### src/rtl/mips_multicycle_ctrl.sv
// Multicycle MIPS control unit: Moore FSM that drives the datapath one micro-step per clock,
// with memory wait states, a wait-state watchdog and a sticky trap state.
module mips_multicycle_ctrl #(
    parameter int WAIT_MAX        = 15,
    parameter bit TRAP_ON_ILLEGAL = 1'b1
) (
    input  logic       clk,
    input  logic       reset,
    input  logic [5:0] op,
    input  logic [5:0] funct,
    input  logic       zero,
    input  logic       mem_ready,
    output logic       pcen,
    output logic       iord,
    output logic       memread,
    output logic       memwrite,
    output logic       irwrite,
    output logic       regwrite,
    output logic       regdst,
    output logic       memtoreg,
    output logic       alusrca,
    output logic [1:0] alusrcb,
    output logic [2:0] alucontrol,
    output logic [1:0] pcsrc,
    output logic       jr,
    output logic [3:0] state_o,
    output logic       trap
);

    localparam logic [3:0] FETCH  = 4'd0;
    localparam logic [3:0] DECODE = 4'd1;
    localparam logic [3:0] MEMADR = 4'd2;
    localparam logic [3:0] MEMRD  = 4'd3;
    localparam logic [3:0] MEMWB  = 4'd4;
    localparam logic [3:0] MEMWR  = 4'd5;
    localparam logic [3:0] EXEC   = 4'd6;
    localparam logic [3:0] ALUWB  = 4'd7;
    localparam logic [3:0] BRANCH = 4'd8;
    localparam logic [3:0] ADDIEX = 4'd9;
    localparam logic [3:0] ADDIWB = 4'd10;
    localparam logic [3:0] JUMP   = 4'd11;
    localparam logic [3:0] JR     = 4'd12;
    localparam logic [3:0] TRAP   = 4'd13;

    localparam logic [3:0] ILLEGAL_NEXT = TRAP_ON_ILLEGAL ? TRAP : FETCH;

    localparam logic [5:0] OP_RTYPE = 6'b000000;
    localparam logic [5:0] OP_LW    = 6'b100011;
    localparam logic [5:0] OP_SW    = 6'b101011;
    localparam logic [5:0] OP_BEQ   = 6'b000100;
    localparam logic [5:0] OP_BNE   = 6'b000101;
    localparam logic [5:0] OP_ADDI  = 6'b001000;
    localparam logic [5:0] OP_J     = 6'b000010;

    localparam logic [5:0] FN_JR    = 6'b001000;
    localparam logic [5:0] FN_ADD   = 6'b100000;
    localparam logic [5:0] FN_SUB   = 6'b100010;
    localparam logic [5:0] FN_AND   = 6'b100100;
    localparam logic [5:0] FN_OR    = 6'b100101;
    localparam logic [5:0] FN_SLT   = 6'b101010;

    localparam logic [2:0] ALU_AND  = 3'b000;
    localparam logic [2:0] ALU_OR   = 3'b001;
    localparam logic [2:0] ALU_ADD  = 3'b010;
    localparam logic [2:0] ALU_SUB  = 3'b110;
    localparam logic [2:0] ALU_SLT  = 3'b111;

    localparam int CW = $clog2(WAIT_MAX + 1);

    logic [3:0]    state;
    logic [3:0]    next_state;
    logic [CW-1:0] wait_cnt;
    logic          mem_state;
    logic          timeout;
    logic          funct_legal;
    logic [2:0]    funct_alu;

    always_comb begin
        funct_legal = 1'b1;
        funct_alu   = ALU_ADD;
        case (funct)
            FN_ADD:  funct_alu = ALU_ADD;
            FN_SUB:  funct_alu = ALU_SUB;
            FN_AND:  funct_alu = ALU_AND;
            FN_OR:   funct_alu = ALU_OR;
            FN_SLT:  funct_alu = ALU_SLT;
            default: funct_legal = 1'b0;
        endcase
    end

    // The watchdog fires on the WAIT_MAX-th consecutive cycle without mem_ready.
    assign mem_state = (state == FETCH) || (state == MEMRD) || (state == MEMWR);
    assign timeout   = mem_state && !mem_ready && ((int'(wait_cnt) + 1) >= WAIT_MAX);

    always_comb begin
        next_state = state;
        case (state)
            FETCH:  if (mem_ready) next_state = DECODE;
                    else if (timeout) next_state = TRAP;
            DECODE: begin
                case (op)
                    OP_LW, OP_SW:   next_state = MEMADR;
                    OP_RTYPE:       next_state = (funct == FN_JR) ? JR : EXEC;
                    OP_BEQ, OP_BNE: next_state = BRANCH;
                    OP_ADDI:        next_state = ADDIEX;
                    OP_J:           next_state = JUMP;
                    default:        next_state = ILLEGAL_NEXT;
                endcase
            end
            MEMADR: next_state = (op == OP_LW) ? MEMRD : MEMWR;
            MEMRD:  if (mem_ready) next_state = MEMWB;
                    else if (timeout) next_state = TRAP;
            MEMWR:  if (mem_ready) next_state = FETCH;
                    else if (timeout) next_state = TRAP;
            EXEC:   next_state = funct_legal ? ALUWB : ILLEGAL_NEXT;
            ADDIEX: next_state = ADDIWB;
            MEMWB, ALUWB, BRANCH, ADDIWB, JUMP, JR: next_state = FETCH;
            TRAP:   next_state = TRAP;
            default: next_state = TRAP;
        endcase
    end

    // Any state change clears the counter; staying put only happens while waiting on memory.
    always_ff @(posedge clk or negedge reset) begin
        if (!reset) begin
            state    <= FETCH;
            wait_cnt <= '0;
        end else begin
            state <= next_state;
            if (next_state != state)
                wait_cnt <= '0;
            else if (mem_state && !mem_ready && (wait_cnt != CW'(WAIT_MAX)))
                wait_cnt <= wait_cnt + 1'b1;
        end
    end

    always_comb begin
        pcen       = 1'b0;
        iord       = 1'b0;
        memread    = 1'b0;
        memwrite   = 1'b0;
        irwrite    = 1'b0;
        regwrite   = 1'b0;
        regdst     = 1'b0;
        memtoreg   = 1'b0;
        alusrca    = 1'b0;
        alusrcb    = 2'b00;
        alucontrol = ALU_ADD;
        pcsrc      = 2'b00;
        jr         = 1'b0;
        case (state)
            FETCH: begin
                memread = 1'b1;
                alusrcb = 2'b01;
                irwrite = mem_ready;
                pcen    = mem_ready;
            end
            DECODE: alusrcb = 2'b11;
            MEMADR: begin
                alusrca = 1'b1;
                alusrcb = 2'b10;
            end
            MEMRD: begin
                iord    = 1'b1;
                memread = 1'b1;
            end
            MEMWB: begin
                regwrite = 1'b1;
                memtoreg = 1'b1;
            end
            MEMWR: begin
                iord     = 1'b1;
                memwrite = 1'b1;
            end
            EXEC: begin
                alusrca    = 1'b1;
                alucontrol = funct_alu;
            end
            ALUWB: begin
                regwrite = 1'b1;
                regdst   = 1'b1;
            end
            BRANCH: begin
                alusrca    = 1'b1;
                alucontrol = ALU_SUB;
                pcsrc      = 2'b01;
                pcen       = (op == OP_BEQ) ? zero : ~zero;
            end
            ADDIEX: begin
                alusrca = 1'b1;
                alusrcb = 2'b10;
            end
            ADDIWB: regwrite = 1'b1;
            JUMP: begin
                pcsrc = 2'b10;
                pcen  = 1'b1;
            end
            JR: begin
                pcsrc = 2'b11;
                jr    = 1'b1;
                pcen  = 1'b1;
            end
            default: ;
        endcase
        // Reset is asynchronous, so enables are masked combinationally to stop mid-instruction writes.
        if (!reset) begin
            pcen     = 1'b0;
            memread  = 1'b0;
            memwrite = 1'b0;
            irwrite  = 1'b0;
            regwrite = 1'b0;
        end
    end

    assign trap    = reset && (state == TRAP);
    assign state_o = state;

endmodule

### config.mk
export PLATFORM = ihp-sg13g2
export DESIGN_NAME = mips_multicycle_ctrl
export DESIGN_NICKNAME = d
export VERILOG_FILES = /design/src/rtl/mips_multicycle_ctrl.sv
export SDC_FILE = /design/constraint.sdc
export NUM_CORES = 1
export LEC_CHECK = 0
export ABC_AREA = 0
export BUFFER_PORTS_ARGS = -buffer_cell sg13g2_buf_4
export CAP_MARGIN = 10
export CORE_MARGIN = 20
export CORE_UTILIZATION = 50
export DETAILED_ROUTE_END_ITERATION = 12
export PLACE_DENSITY = 0.82
export SLEW_MARGIN = 30
export SYNTH_ARGS = -nofsm -noshare
export SYNTH_HDL_FRONTEND = slang
export SYNTH_SLANG_ARGS = --single-unit
### constraint.sdc
create_clock -name clk -period 1.81 [get_ports clk]
set_input_delay 0.362 -clock clk [delete_from_list [all_inputs] [get_ports clk]]
set_output_delay 0.362 -clock clk [all_outputs]
set_load 0.05 [all_outputs]
### ihp-sg13g2_excerpts/config.mk
# Some lines of ihp-sg13g2/config.mk
# A value set with ?= is a default, which the design's own settings replace.
export DONT_USE_CELLS += \
sg13g2_lgcp_1 \
sg13g2_sighold \
sg13g2_slgcp_1 \
sg13g2_dfrbp_2
export MIN_ROUTING_LAYER    ?= Metal2
export MAX_ROUTING_LAYER    ?= Metal5
### ihp-sg13g2_excerpts/tech.lef
# Some lines of ihp-sg13g2/lef/sg13g2_tech.lef
LAYER Metal2
  TYPE ROUTING ;
  DIRECTION VERTICAL ;
  PITCH 0.48 ;
  WIDTH 0.20 ;
END Metal2
LAYER Metal3
  TYPE ROUTING ;
  DIRECTION HORIZONTAL ;
  PITCH 0.42 ;
  WIDTH 0.20 ;
END Metal3
LAYER Metal4
  TYPE ROUTING ;
  DIRECTION VERTICAL ;
  PITCH 0.48 ;
  WIDTH 0.20 ;
END Metal4
LAYER Metal5
  TYPE ROUTING ;
  DIRECTION HORIZONTAL ;
  PITCH 0.42 ;
  WIDTH 0.20 ;
END Metal5
# Some lines of ihp-sg13g2/lef/sg13g2_stdcell.lef
SITE CoreSite
  CLASS CORE ;
  SIZE 0.48 BY 3.78 ;
END CoreSite
### ihp-sg13g2_excerpts/setRC.tcl
# Some lines of ihp-sg13g2/setRC.tcl
# Resistance in kohm and capacitance in pF, per um of wire. Final timing uses extracted values instead.
set_layer_rc -layer Metal2 -resistance 2.53519E-03 -capacitance 1.69121E-04
set_layer_rc -layer Metal3 -resistance 1.54329E-03 -capacitance 1.82832E-04
set_layer_rc -layer Metal4 -resistance 6.31424E-04 -capacitance 1.66454E-04
set_layer_rc -layer Metal5 -resistance 6.84051E-04 -capacitance 8.57431E-05
set_wire_rc -signal -resistance 2.07259E-03 -capacitance 1.73072E-04
set_wire_rc -clock -resistance 2.48603E-03 -capacitance 1.44812E-04
### ihp-sg13g2_excerpts/cells.lib
/* An excerpt, not the whole library; the values are those that the flow read. Cells: for some kinds
   of gate, the type with the most total area after synthesis. Some cells of the worst setup path
   after layout are included. Some of that path's arcs have their delay table, in full. Everything
   else is left out. */
/* ihp-sg13g2/lib/sg13g2_stdcell_typ_1p20V_25C.lib */
library (sg13g2_stdcell_typ_1p20V_25C) {
  delay_model : table_lookup;
  capacitive_load_unit (1,pf);
  leakage_power_unit : "1pW";
  time_unit : "1ns";
  voltage_unit : "1V";
  nom_temperature : 25;
  nom_voltage : 1.2;
  operating_conditions (sg13g2_stdcell_typ_1p20V_25C) {
    process : 1;
    temperature : 25;
    voltage : 1.2;
  }
  lu_table_template (TIMING_DELAY_7x7ds1) {
    variable_1 : input_net_transition;
    variable_2 : total_output_net_capacitance;
  }
  cell (sg13g2_and3_1) {
    area : 12.7008;
    cell_leakage_power : 146.662;
    pin (X) {
      direction : "output";
      function : "(A*B*C)";
    }
    pin (A) {
      direction : "input";
      capacitance : 0.00253572;
    }
    pin (B) {
      direction : "input";
      capacitance : 0.00251441;
    }
    pin (C) {
      direction : "input";
      capacitance : 0.00252248;
    }
  }
  cell (sg13g2_buf_8) {
    area : 23.5872;
    cell_leakage_power : 692.69;
    pin (X) {
      direction : "output";
      function : "A";
    }
    pin (A) {
      direction : "input";
      capacitance : 0.00856578;
    }
  }
  cell (sg13g2_dfrbpq_1) {
    area : 48.9888;
    cell_leakage_power : 510.516;
    pin (Q) {
      direction : "output";
      function : "IQ";
    }
    pin (CLK) {
      direction : "input";
      capacitance : 0.00276968;
    }
    pin (D) {
      direction : "input";
      capacitance : 0.00141962;
    }
    pin (RESET_B) {
      direction : "input";
      capacitance : 0.00508666;
    }
    ff (IQ,IQN) {
      clear : "RESET_B'";
      clocked_on : "CLK";
      next_state : "D";
    }
  }
  cell (sg13g2_nor2_1) {
    area : 7.2576;
    cell_leakage_power : 82.9235;
    pin (Y) {
      direction : "output";
      function : "!(A+B)";
      timing () {
        related_pin : "A";
        timing_sense : negative_unate;
        timing_type : combinational;
        cell_rise (TIMING_DELAY_7x7ds1) {
          index_1 ("0.0186, 0.0966, 0.174, 0.3294, 0.6408, 1.263, 2.5074");
          index_2 ("0.001, 0.0234, 0.039, 0.0648, 0.108, 0.18, 0.3");
          values ( \
            "0.0419479, 0.172917, 0.262696, 0.410879, 0.65908, 1.07259, 1.76256", \
            "0.0656106, 0.20404, 0.294121, 0.442904, 0.691418, 1.10509, 1.79543", \
            "0.078468, 0.231196, 0.322426, 0.471306, 0.720053, 1.13415, 1.82326", \
            "0.0942048, 0.278964, 0.376611, 0.528871, 0.778382, 1.19248, 1.88214", \
            "0.113173, 0.354733, 0.468592, 0.635964, 0.89528, 1.31255, 2.0027", \
            "0.138483, 0.462657, 0.607311, 0.806095, 1.09842, 1.54006, 2.23976", \
            "0.171975, 0.607649, 0.801928, 1.06065, 1.41535, 1.92632, 2.68189" \
          );
        }
      }
    }
    pin (A) {
      direction : "input";
      capacitance : 0.00304068;
    }
    pin (B) {
      direction : "input";
      capacitance : 0.00291906;
    }
  }
  cell (sg13g2_o21ai_1) {
    area : 9.072;
    cell_leakage_power : 126.64;
    pin (Y) {
      direction : "output";
      function : "!((A1+A2)*B1)";
      timing () {
        related_pin : "A2";
        timing_sense : negative_unate;
        timing_type : combinational;
        cell_rise (TIMING_DELAY_7x7ds1) {
          index_1 ("0.0186, 0.0966, 0.174, 0.3294, 0.6408, 1.263, 2.5074");
          index_2 ("0.001, 0.0234, 0.039, 0.0648, 0.108, 0.18, 0.3");
          values ( \
            "0.0584838, 0.216364, 0.323736, 0.501108, 0.797254, 1.29094, 2.11355", \
            "0.0878974, 0.251992, 0.359716, 0.537206, 0.834034, 1.32767, 2.1505", \
            "0.108542, 0.286795, 0.394957, 0.572486, 0.869307, 1.3633, 2.186", \
            "0.138326, 0.351492, 0.466028, 0.646014, 0.942668, 1.43697, 2.25916", \
            "0.182284, 0.454787, 0.590403, 0.787454, 1.09313, 1.58775, 2.4096", \
            "0.246029, 0.602823, 0.773941, 1.01491, 1.36082, 1.8818, 2.7062", \
            "0.341258, 0.812032, 1.03885, 1.34698, 1.78162, 2.39048, 3.28783" \
          );
        }
      }
    }
    pin (A1) {
      direction : "input";
      capacitance : 0.00337155;
    }
    pin (A2) {
      direction : "input";
      capacitance : 0.0033406;
    }
    pin (B1) {
      direction : "input";
      capacitance : 0.00320963;
    }
  }
}
Word level (Yosys, flattened, before mapping)
Cells that the tools add are included.
Widths: inputs -> output; s select.
{"block": "totals", "elab_cells": 85, "in_bits": 16, "ff_bits": 8, "out_inout_bits": 22}
{"block": "op_classes", "magnitude_cmp": 1, "n_reduce_logical": 20, "bitwise_logic": 1, "addsub": 2, "mux": 32, "eq_ne": 27}
{"op": "$eq 6x6->1 const B", "count": 7}
{"op": "$mux 4", "count": 8}
{"op": "$pmux 4 s8", "count": 1}
{"op": "$eq 4x4->1 const B", "count": 6}
{"op": "$pmux 4 s5", "count": 1}
{"op": "$eq 4x3->1 const B", "count": 4}
{"op": "$mux 1", "count": 16}
{"op": "$eq 6x3->1 const B", "count": 2}
{"op": "$eq 6x4->1 const B", "count": 2}
{"op": "$pmux 2 s3", "count": 2}
{"op": "$pmux 3 s4", "count": 1}
{"op": "$reduce_or 2->1", "count": 6}
{"op": "$eq 4x2->1 const B", "count": 2}
{"op": "$eq 6x2->1 const B", "count": 1}
{"op": "$logic_not 6->1", "count": 1}
{"op": "$pmux 3 s2", "count": 1}
{"op": "$reduce_or 6->1", "count": 1}
{"op": "$add 4x1->5 const B", "count": 1}
{"op": "$ge 5x4->1 const B", "count": 1}
{"op": "$reduce_or 5->1", "count": 1}
{"op": "$add 4x1->4 const B", "count": 1}
{"op": "$eq 4x1->1 const B", "count": 1}
{"op": "$logic_and 1x1->1", "count": 4}
{"op": "$logic_not 4->1", "count": 1}
{"op": "10 further kinds", "count": 11}

Logic depth before layout (Yosys ltp)
{"block": "logic_depth", "word_depth": 10, "ltp_mapped": 7, "depth_no_buf": 6}

Worst setup path after synthesis
OpenSTA, ideal clock, no wires.
{"block": "synth_timing", "path_type": "register -> output", "start": "reg state[2], in the netlist state_o[2]", "end": "out regwrite", "stages_incl_launch_ff": 6, "arrival_time_ns": 1.402, "path_slack_ns": 0.046, "path_cell_list": "dfrbpq_1 -> buf_8 -> nand2b_1 -> nor2_1 -> a21oi_1 -> nor2b_1"}
{"block": "synth_between", "elab_chain_len": 4, "elab_cells_between_ends": 6}
{"item": "start, declared", "line": "70", "source": "logic [3:0] state;"}
{"item": "start signal, assigned", "line": "129", "source": "state <= next_state;"}
{"item": "$eq 4x3->1 or $eq 4x4->1 (tied branches)", "line": "151", "source": "case (state)"}
{"item": "$reduce_or 3->1 (no source line) *"}
{"item": "$mux 1 *", "line": "151"}
{"item": "$mux 1 *", "line": "206", "source": "if (!reset) begin"}
{"item": "end, declared", "line": "18", "source": "output logic regwrite,"}
Every way passes the cells marked *; elsewhere a longest branch is shown, timed or not.

Worst setup path in the final report
{"block": "layout_timing", "start": "reg state[1], in the netlist state_o[1]", "end": "out pcen"}
{"block": "layout_between", "elab_chain_len": 4, "elab_cells_between_ends": 7}
{"item": "$eq 4x4->1", "line": "151"}
{"item": "$reduce_or 2->1 (no source line)"}
{"item": "$pmux 1 s3 *", "line": "151"}
{"item": "$mux 1 *", "line": "206"}
{"item": "end, declared", "line": "13", "source": "output logic pcen,"}
Marked as above.

The excerpt's cells in the synthesized netlist
{"cell_type": "dfrbpq_1", "count": 8, "area_um2": 391.9}
{"cell_type": "nor2_1", "count": 19, "area_um2": 137.9}
{"cell_type": "o21ai_1", "count": 14, "area_um2": 127.0}
{"cell_type": "buf_8", "count": 5, "area_um2": 117.9}
{"cell_type": "and3_1", "count": 7, "area_um2": 88.9}
{"cell_type": "types not in the excerpt (29)", "count": 113, "area_um2": 1184.6}
{"cell_type": "all cells", "count": 166, "area_um2": 2048.2}

Worst setup path after layout, arc by arc
With extracted wires. A load is pins plus wire; the timer also models wire resistance, so a delay can differ from the table's value at that load.
{"block": "layout_path_start", "path_type": "register -> output", "launch_clock_arrival_ns": 0.1567}
{"cell_type": "dfrbpq_1", "pins": "CLK to Q", "edges": "rise to fall", "wire_delay_in_ns": 0.0000, "in_slew_ns": 0.0547, "fanout": 5, "load_pF": 0.0213, "cell_delay_ns": 0.2212, "t_out_ns": 0.3779}
{"cell_type": "buf_1", "pins": "A to X", "edges": "fall to fall", "wire_delay_in_ns": 0.0002, "in_slew_ns": 0.0729, "fanout": 8, "load_pF": 0.0386, "cell_delay_ns": 0.1652, "t_out_ns": 0.5433}
{"cell_type": "buf_1", "pins": "A to X", "edges": "fall to fall", "wire_delay_in_ns": 0.0009, "in_slew_ns": 0.1248, "fanout": 5, "load_pF": 0.0221, "cell_delay_ns": 0.1465, "t_out_ns": 0.6907}
{"cell_type": "nor2_1", "pins": "A to Y", "edges": "fall to rise", "wire_delay_in_ns": 0.0001, "in_slew_ns": 0.0778, "fanout": 3, "load_pF": 0.0123, "cell_delay_ns": 0.1291, "t_out_ns": 0.8199}
{"cell_type": "a22oi_1", "pins": "B2 to Y", "edges": "rise to fall", "wire_delay_in_ns": 0.0001, "in_slew_ns": 0.1238, "fanout": 1, "load_pF": 0.0080, "cell_delay_ns": 0.1020, "t_out_ns": 0.9220}
{"cell_type": "o21ai_1", "pins": "A2 to Y", "edges": "fall to rise", "wire_delay_in_ns": 0.0001, "in_slew_ns": 0.0891, "fanout": 1, "load_pF": 0.0037, "cell_delay_ns": 0.1050, "t_out_ns": 1.0271}
{"cell_type": "and2_1", "pins": "B to X", "edges": "rise to rise", "wire_delay_in_ns": 0.0000, "in_slew_ns": 0.0816, "fanout": 1, "load_pF": 0.0060, "cell_delay_ns": 0.1112, "t_out_ns": 1.1383}
{"cell_type": "buf_4", "pins": "A to X", "edges": "rise to rise", "wire_delay_in_ns": 0.0001, "in_slew_ns": 0.0396, "fanout": 1, "load_pF": 0.0535, "cell_delay_ns": 0.1246, "t_out_ns": 1.2629}
{"block": "layout_capture", "arrival_time_ns": 1.2638, "required_ns": 1.4480, "path_slack_ns": 0.1842}

==> results.txt <==
Metal2 usage in global routing = 18.1%
Place WS = 0.256 ns
drt pass-1 iters = 4
crit-path cells = buf_1 -> buf_1 -> nor2_1 -> a22oi_1 -> o21ai_1 -> and2_1 -> buf_4
pin count of the biggest net entering global routing = 9
yosys warns = 1
type of the worst setup path = reg -> out
Total Routed Length = 5120 um
fill count = 205
PwrDens = 139 nW/um2
crit-path most repeated cell = buf_1
first-pass GRT wire length = 8500 um
Final setup viols = 0
IO buf count = 37
Starting Density = 53.1%
Final Power = 0.357 mW
hold_buf cts = 0
CTS max path bufs = 2
# diodes = 0
average size of a mapped cell = 12.3 um2
cell leakage power = 98.0 nW
post-synthesis instance area = 2050 um2
most common cell after layout, fill and taps aside = buf_4
worst-path fanout max = 8
Root Driver = buf_2
Final Max Slew Viols = 0
Worst setup SP type = flip-flop
Tcrit/Tclk final = 89.8%
number of remaining DRC errors = 0
Metal3 wire length = 2380 um
grt ovf = 0
CP max-delay cell = dfrbpq_1
internal power = 0.290 mW
Synth Register Bits = 8
worst rel slew slack = 91.8%
max-fanout violation count = 0
setup_tns = 0 ns
GRT Metal4 Usage = 0.273%
Hold Crit Class = in -> async
Max Cap Viol = 0
register area share after synthesis = 19.1%
wl on Metal2 = 2500 um
H-tree Lvls = 1
Detailed Place HPWL = 4310 um
Post-CTS Setup Inserts = 0
Metal3 Use GR = 10.2%
post-synth cell types = 34
commonest cells after routing, fill and taps aside = buf_4 (37), nor2_1 (19), o21ai_1 (14), buf_1 (13)
DR vias = 1419
GRT Total Usage = 6.87%
Worst-Margin Slew = 0.204 ns
Flop pwr share = 63.9%
DRT iter0 DRCs = 107
Die Wd = 104 um
worst setup margin = 0.184 ns
fraction of layout cells with a size suffix above 1 = 24.5%
clock slew at reported path FFs = 0.05 ns
Num CTS Buffers = 3
Chip Height = 104 um
initial antenna violation count = 0
Syn Inst Count = 166
clock sinks = 8
row cnt = 16
Worst Skew = 0.00698 ns
Data arrival, critical path = 1.26 ns
full die area = 10800 um2
num tapcells = 0
number of global-route vias before repair = 1378
unrepaired setup endpoints after global routing = no
count of final hold-check violations = 0
Tmin final = 1.63 ns
Skew-Pair Late Insertion Delay = 0.16 ns
crit path buf inv count = 3
GP Congestion = 0.552
CP peak stage delay = 0.22 ns
Final nets = 230
most used routing layer = Metal2
dominant synthesized flop cell = dfrbpq_1
switching part of the total power = 18.9%
max frequency = 0.615 GHz
vias per cell = 6.69
critical path's top delay family = buffers and inverters
Routed Antenna Nets = 0
CTS tree = done
synth-to-layout area growth = 25.6%
Critical Path End Type = output port
per-cell routed wire length = 24.2 um
core box area = 3860 um2
Logic pwr share = 15.8%
outcome = finished, final reports clean
Clk network pwr share = 20.4%
Required @ worst endpoint = 1.45 ns
I/O pins = 38
net switching power = 0.0675 mW
Max IR drop VDD = 486 uV
Routed Metal4 length = 248 um
Syn Nets = 182
PostCTS Resize Cnt = 0
sequential cells by signal, summed over array words and instances, names as in the netlist:
name,cells
wait_cnt,4
state_o,4
final timing paths:
| path | startpoint | endpoint | slack, ns | cells past startpoint |
|---|---|---|---|---|
| max | state_o[1] | pcen | 0.18 | 7 |
| min | reset | state_o[2] | 0.39 | 1 |
| max reg2reg | state_o[2] | wait_cnt[0] | 0.41 | 7 |
| min reg2reg | wait_cnt[3] | wait_cnt[3] | 0.39 | 2 |
| max in group asynchronous | reset | wait_cnt[0] | 1.21 | 2 |
| min in group clk | wait_cnt[3] | wait_cnt[3] | 0.39 | 2 |
power by group through the flow:
| stage | clock network, mW | logic, mW | registers, mW |
|---|---|---|---|
| after floorplan | 0 | 0.0198 | 0.232 |
| after global placement | 0 | 0.0528 | 0.232 |
| after detailed placement | 0 | 0.0555 | 0.232 |
| after CTS | 0.0745 | 0.0557 | 0.228 |
| after global routing | 0.0812 | 0.0602 | 0.228 |
| final | 0.0727 | 0.0563 | 0.228 |
synth_stat cells (3+ instances only):
cell,number,share of area [%]
nor2b_1,5,2.2
nor2_1,19,6.7
xnor2_1,4,2.8
and3_1,7,4.3
and4_1,3,2.1
o21ai_1,14,6.2
buf_8,5,5.8
nor3_1,8,3.5
a221oi_1,4,2.8
nand2b_2,3,2.1
a21oi_1,7,3.1
a21o_1,4,2.5
nand2_1,9,3.2
nand3b_1,4,2.5
dfrbpq_1,8,19
nand4_1,6,3.2
and2_1,9,4.0
nand3_1,6,2.7
or2_1,6,2.7
nor4_2,3,3.2
nand2b_1,5,2.2
inv_1,7,1.9
a22oi_1,6,3.2
final cells by class:
| type | instances | area (um2) | area share, % |
|---|---|---|---|
| timing repair buffer | 50 | 631 | 24.5 |
| sequential | 8 | 392 | 15.2 |
| multi-input combinational | 143 | 1480 | 57.4 |
| clock buffer | 3 | 27.2 | 1.06 |
| inverter | 8 | 45.4 | 1.76 |
routing by layer:
| metal | vias to the layer above | share of wire (%) |
|---|---|---|
| Metal1 | 694 | - |
| Metal2 | 674 | 49 |
| Metal3 | 51 | 46 |
| Metal4 | 0 | 4.8 |
| Metal5 | - | 0 |
cells by family after synthesis:
| family | Yosys count | synth area share [%] |
|---|---|---|
| XOR/XNOR | 5 | 3.54 |
| flip-flops | 8 | 19.1 |
| AO/OA/AOI/OAI | 35 | 17.8 |
| buffers and inverters | 15 | 8.77 |
| AND/OR/NAND/NOR | 102 | 49.9 |
| multiplexers | 1 | 0.886 |
stage by stage:
stage | cells | utilization (%) | cell area [um2] | hold slack, ns
floorplan | 166 | - | 2050 | 0.349
global placement | 209 | 65.9 | 2550 | 0.366
detailed placement | 209 | 65.9 | 2550 | 0.375
CTS | 212 | 66.6 | 2570 | 0.387
global route | 212 | 66.6 | 2570 | 0.380
finish | 212 | 66.6 | 2570 | 0.386
No activity file was read; power rests on OpenSTA's default activity.
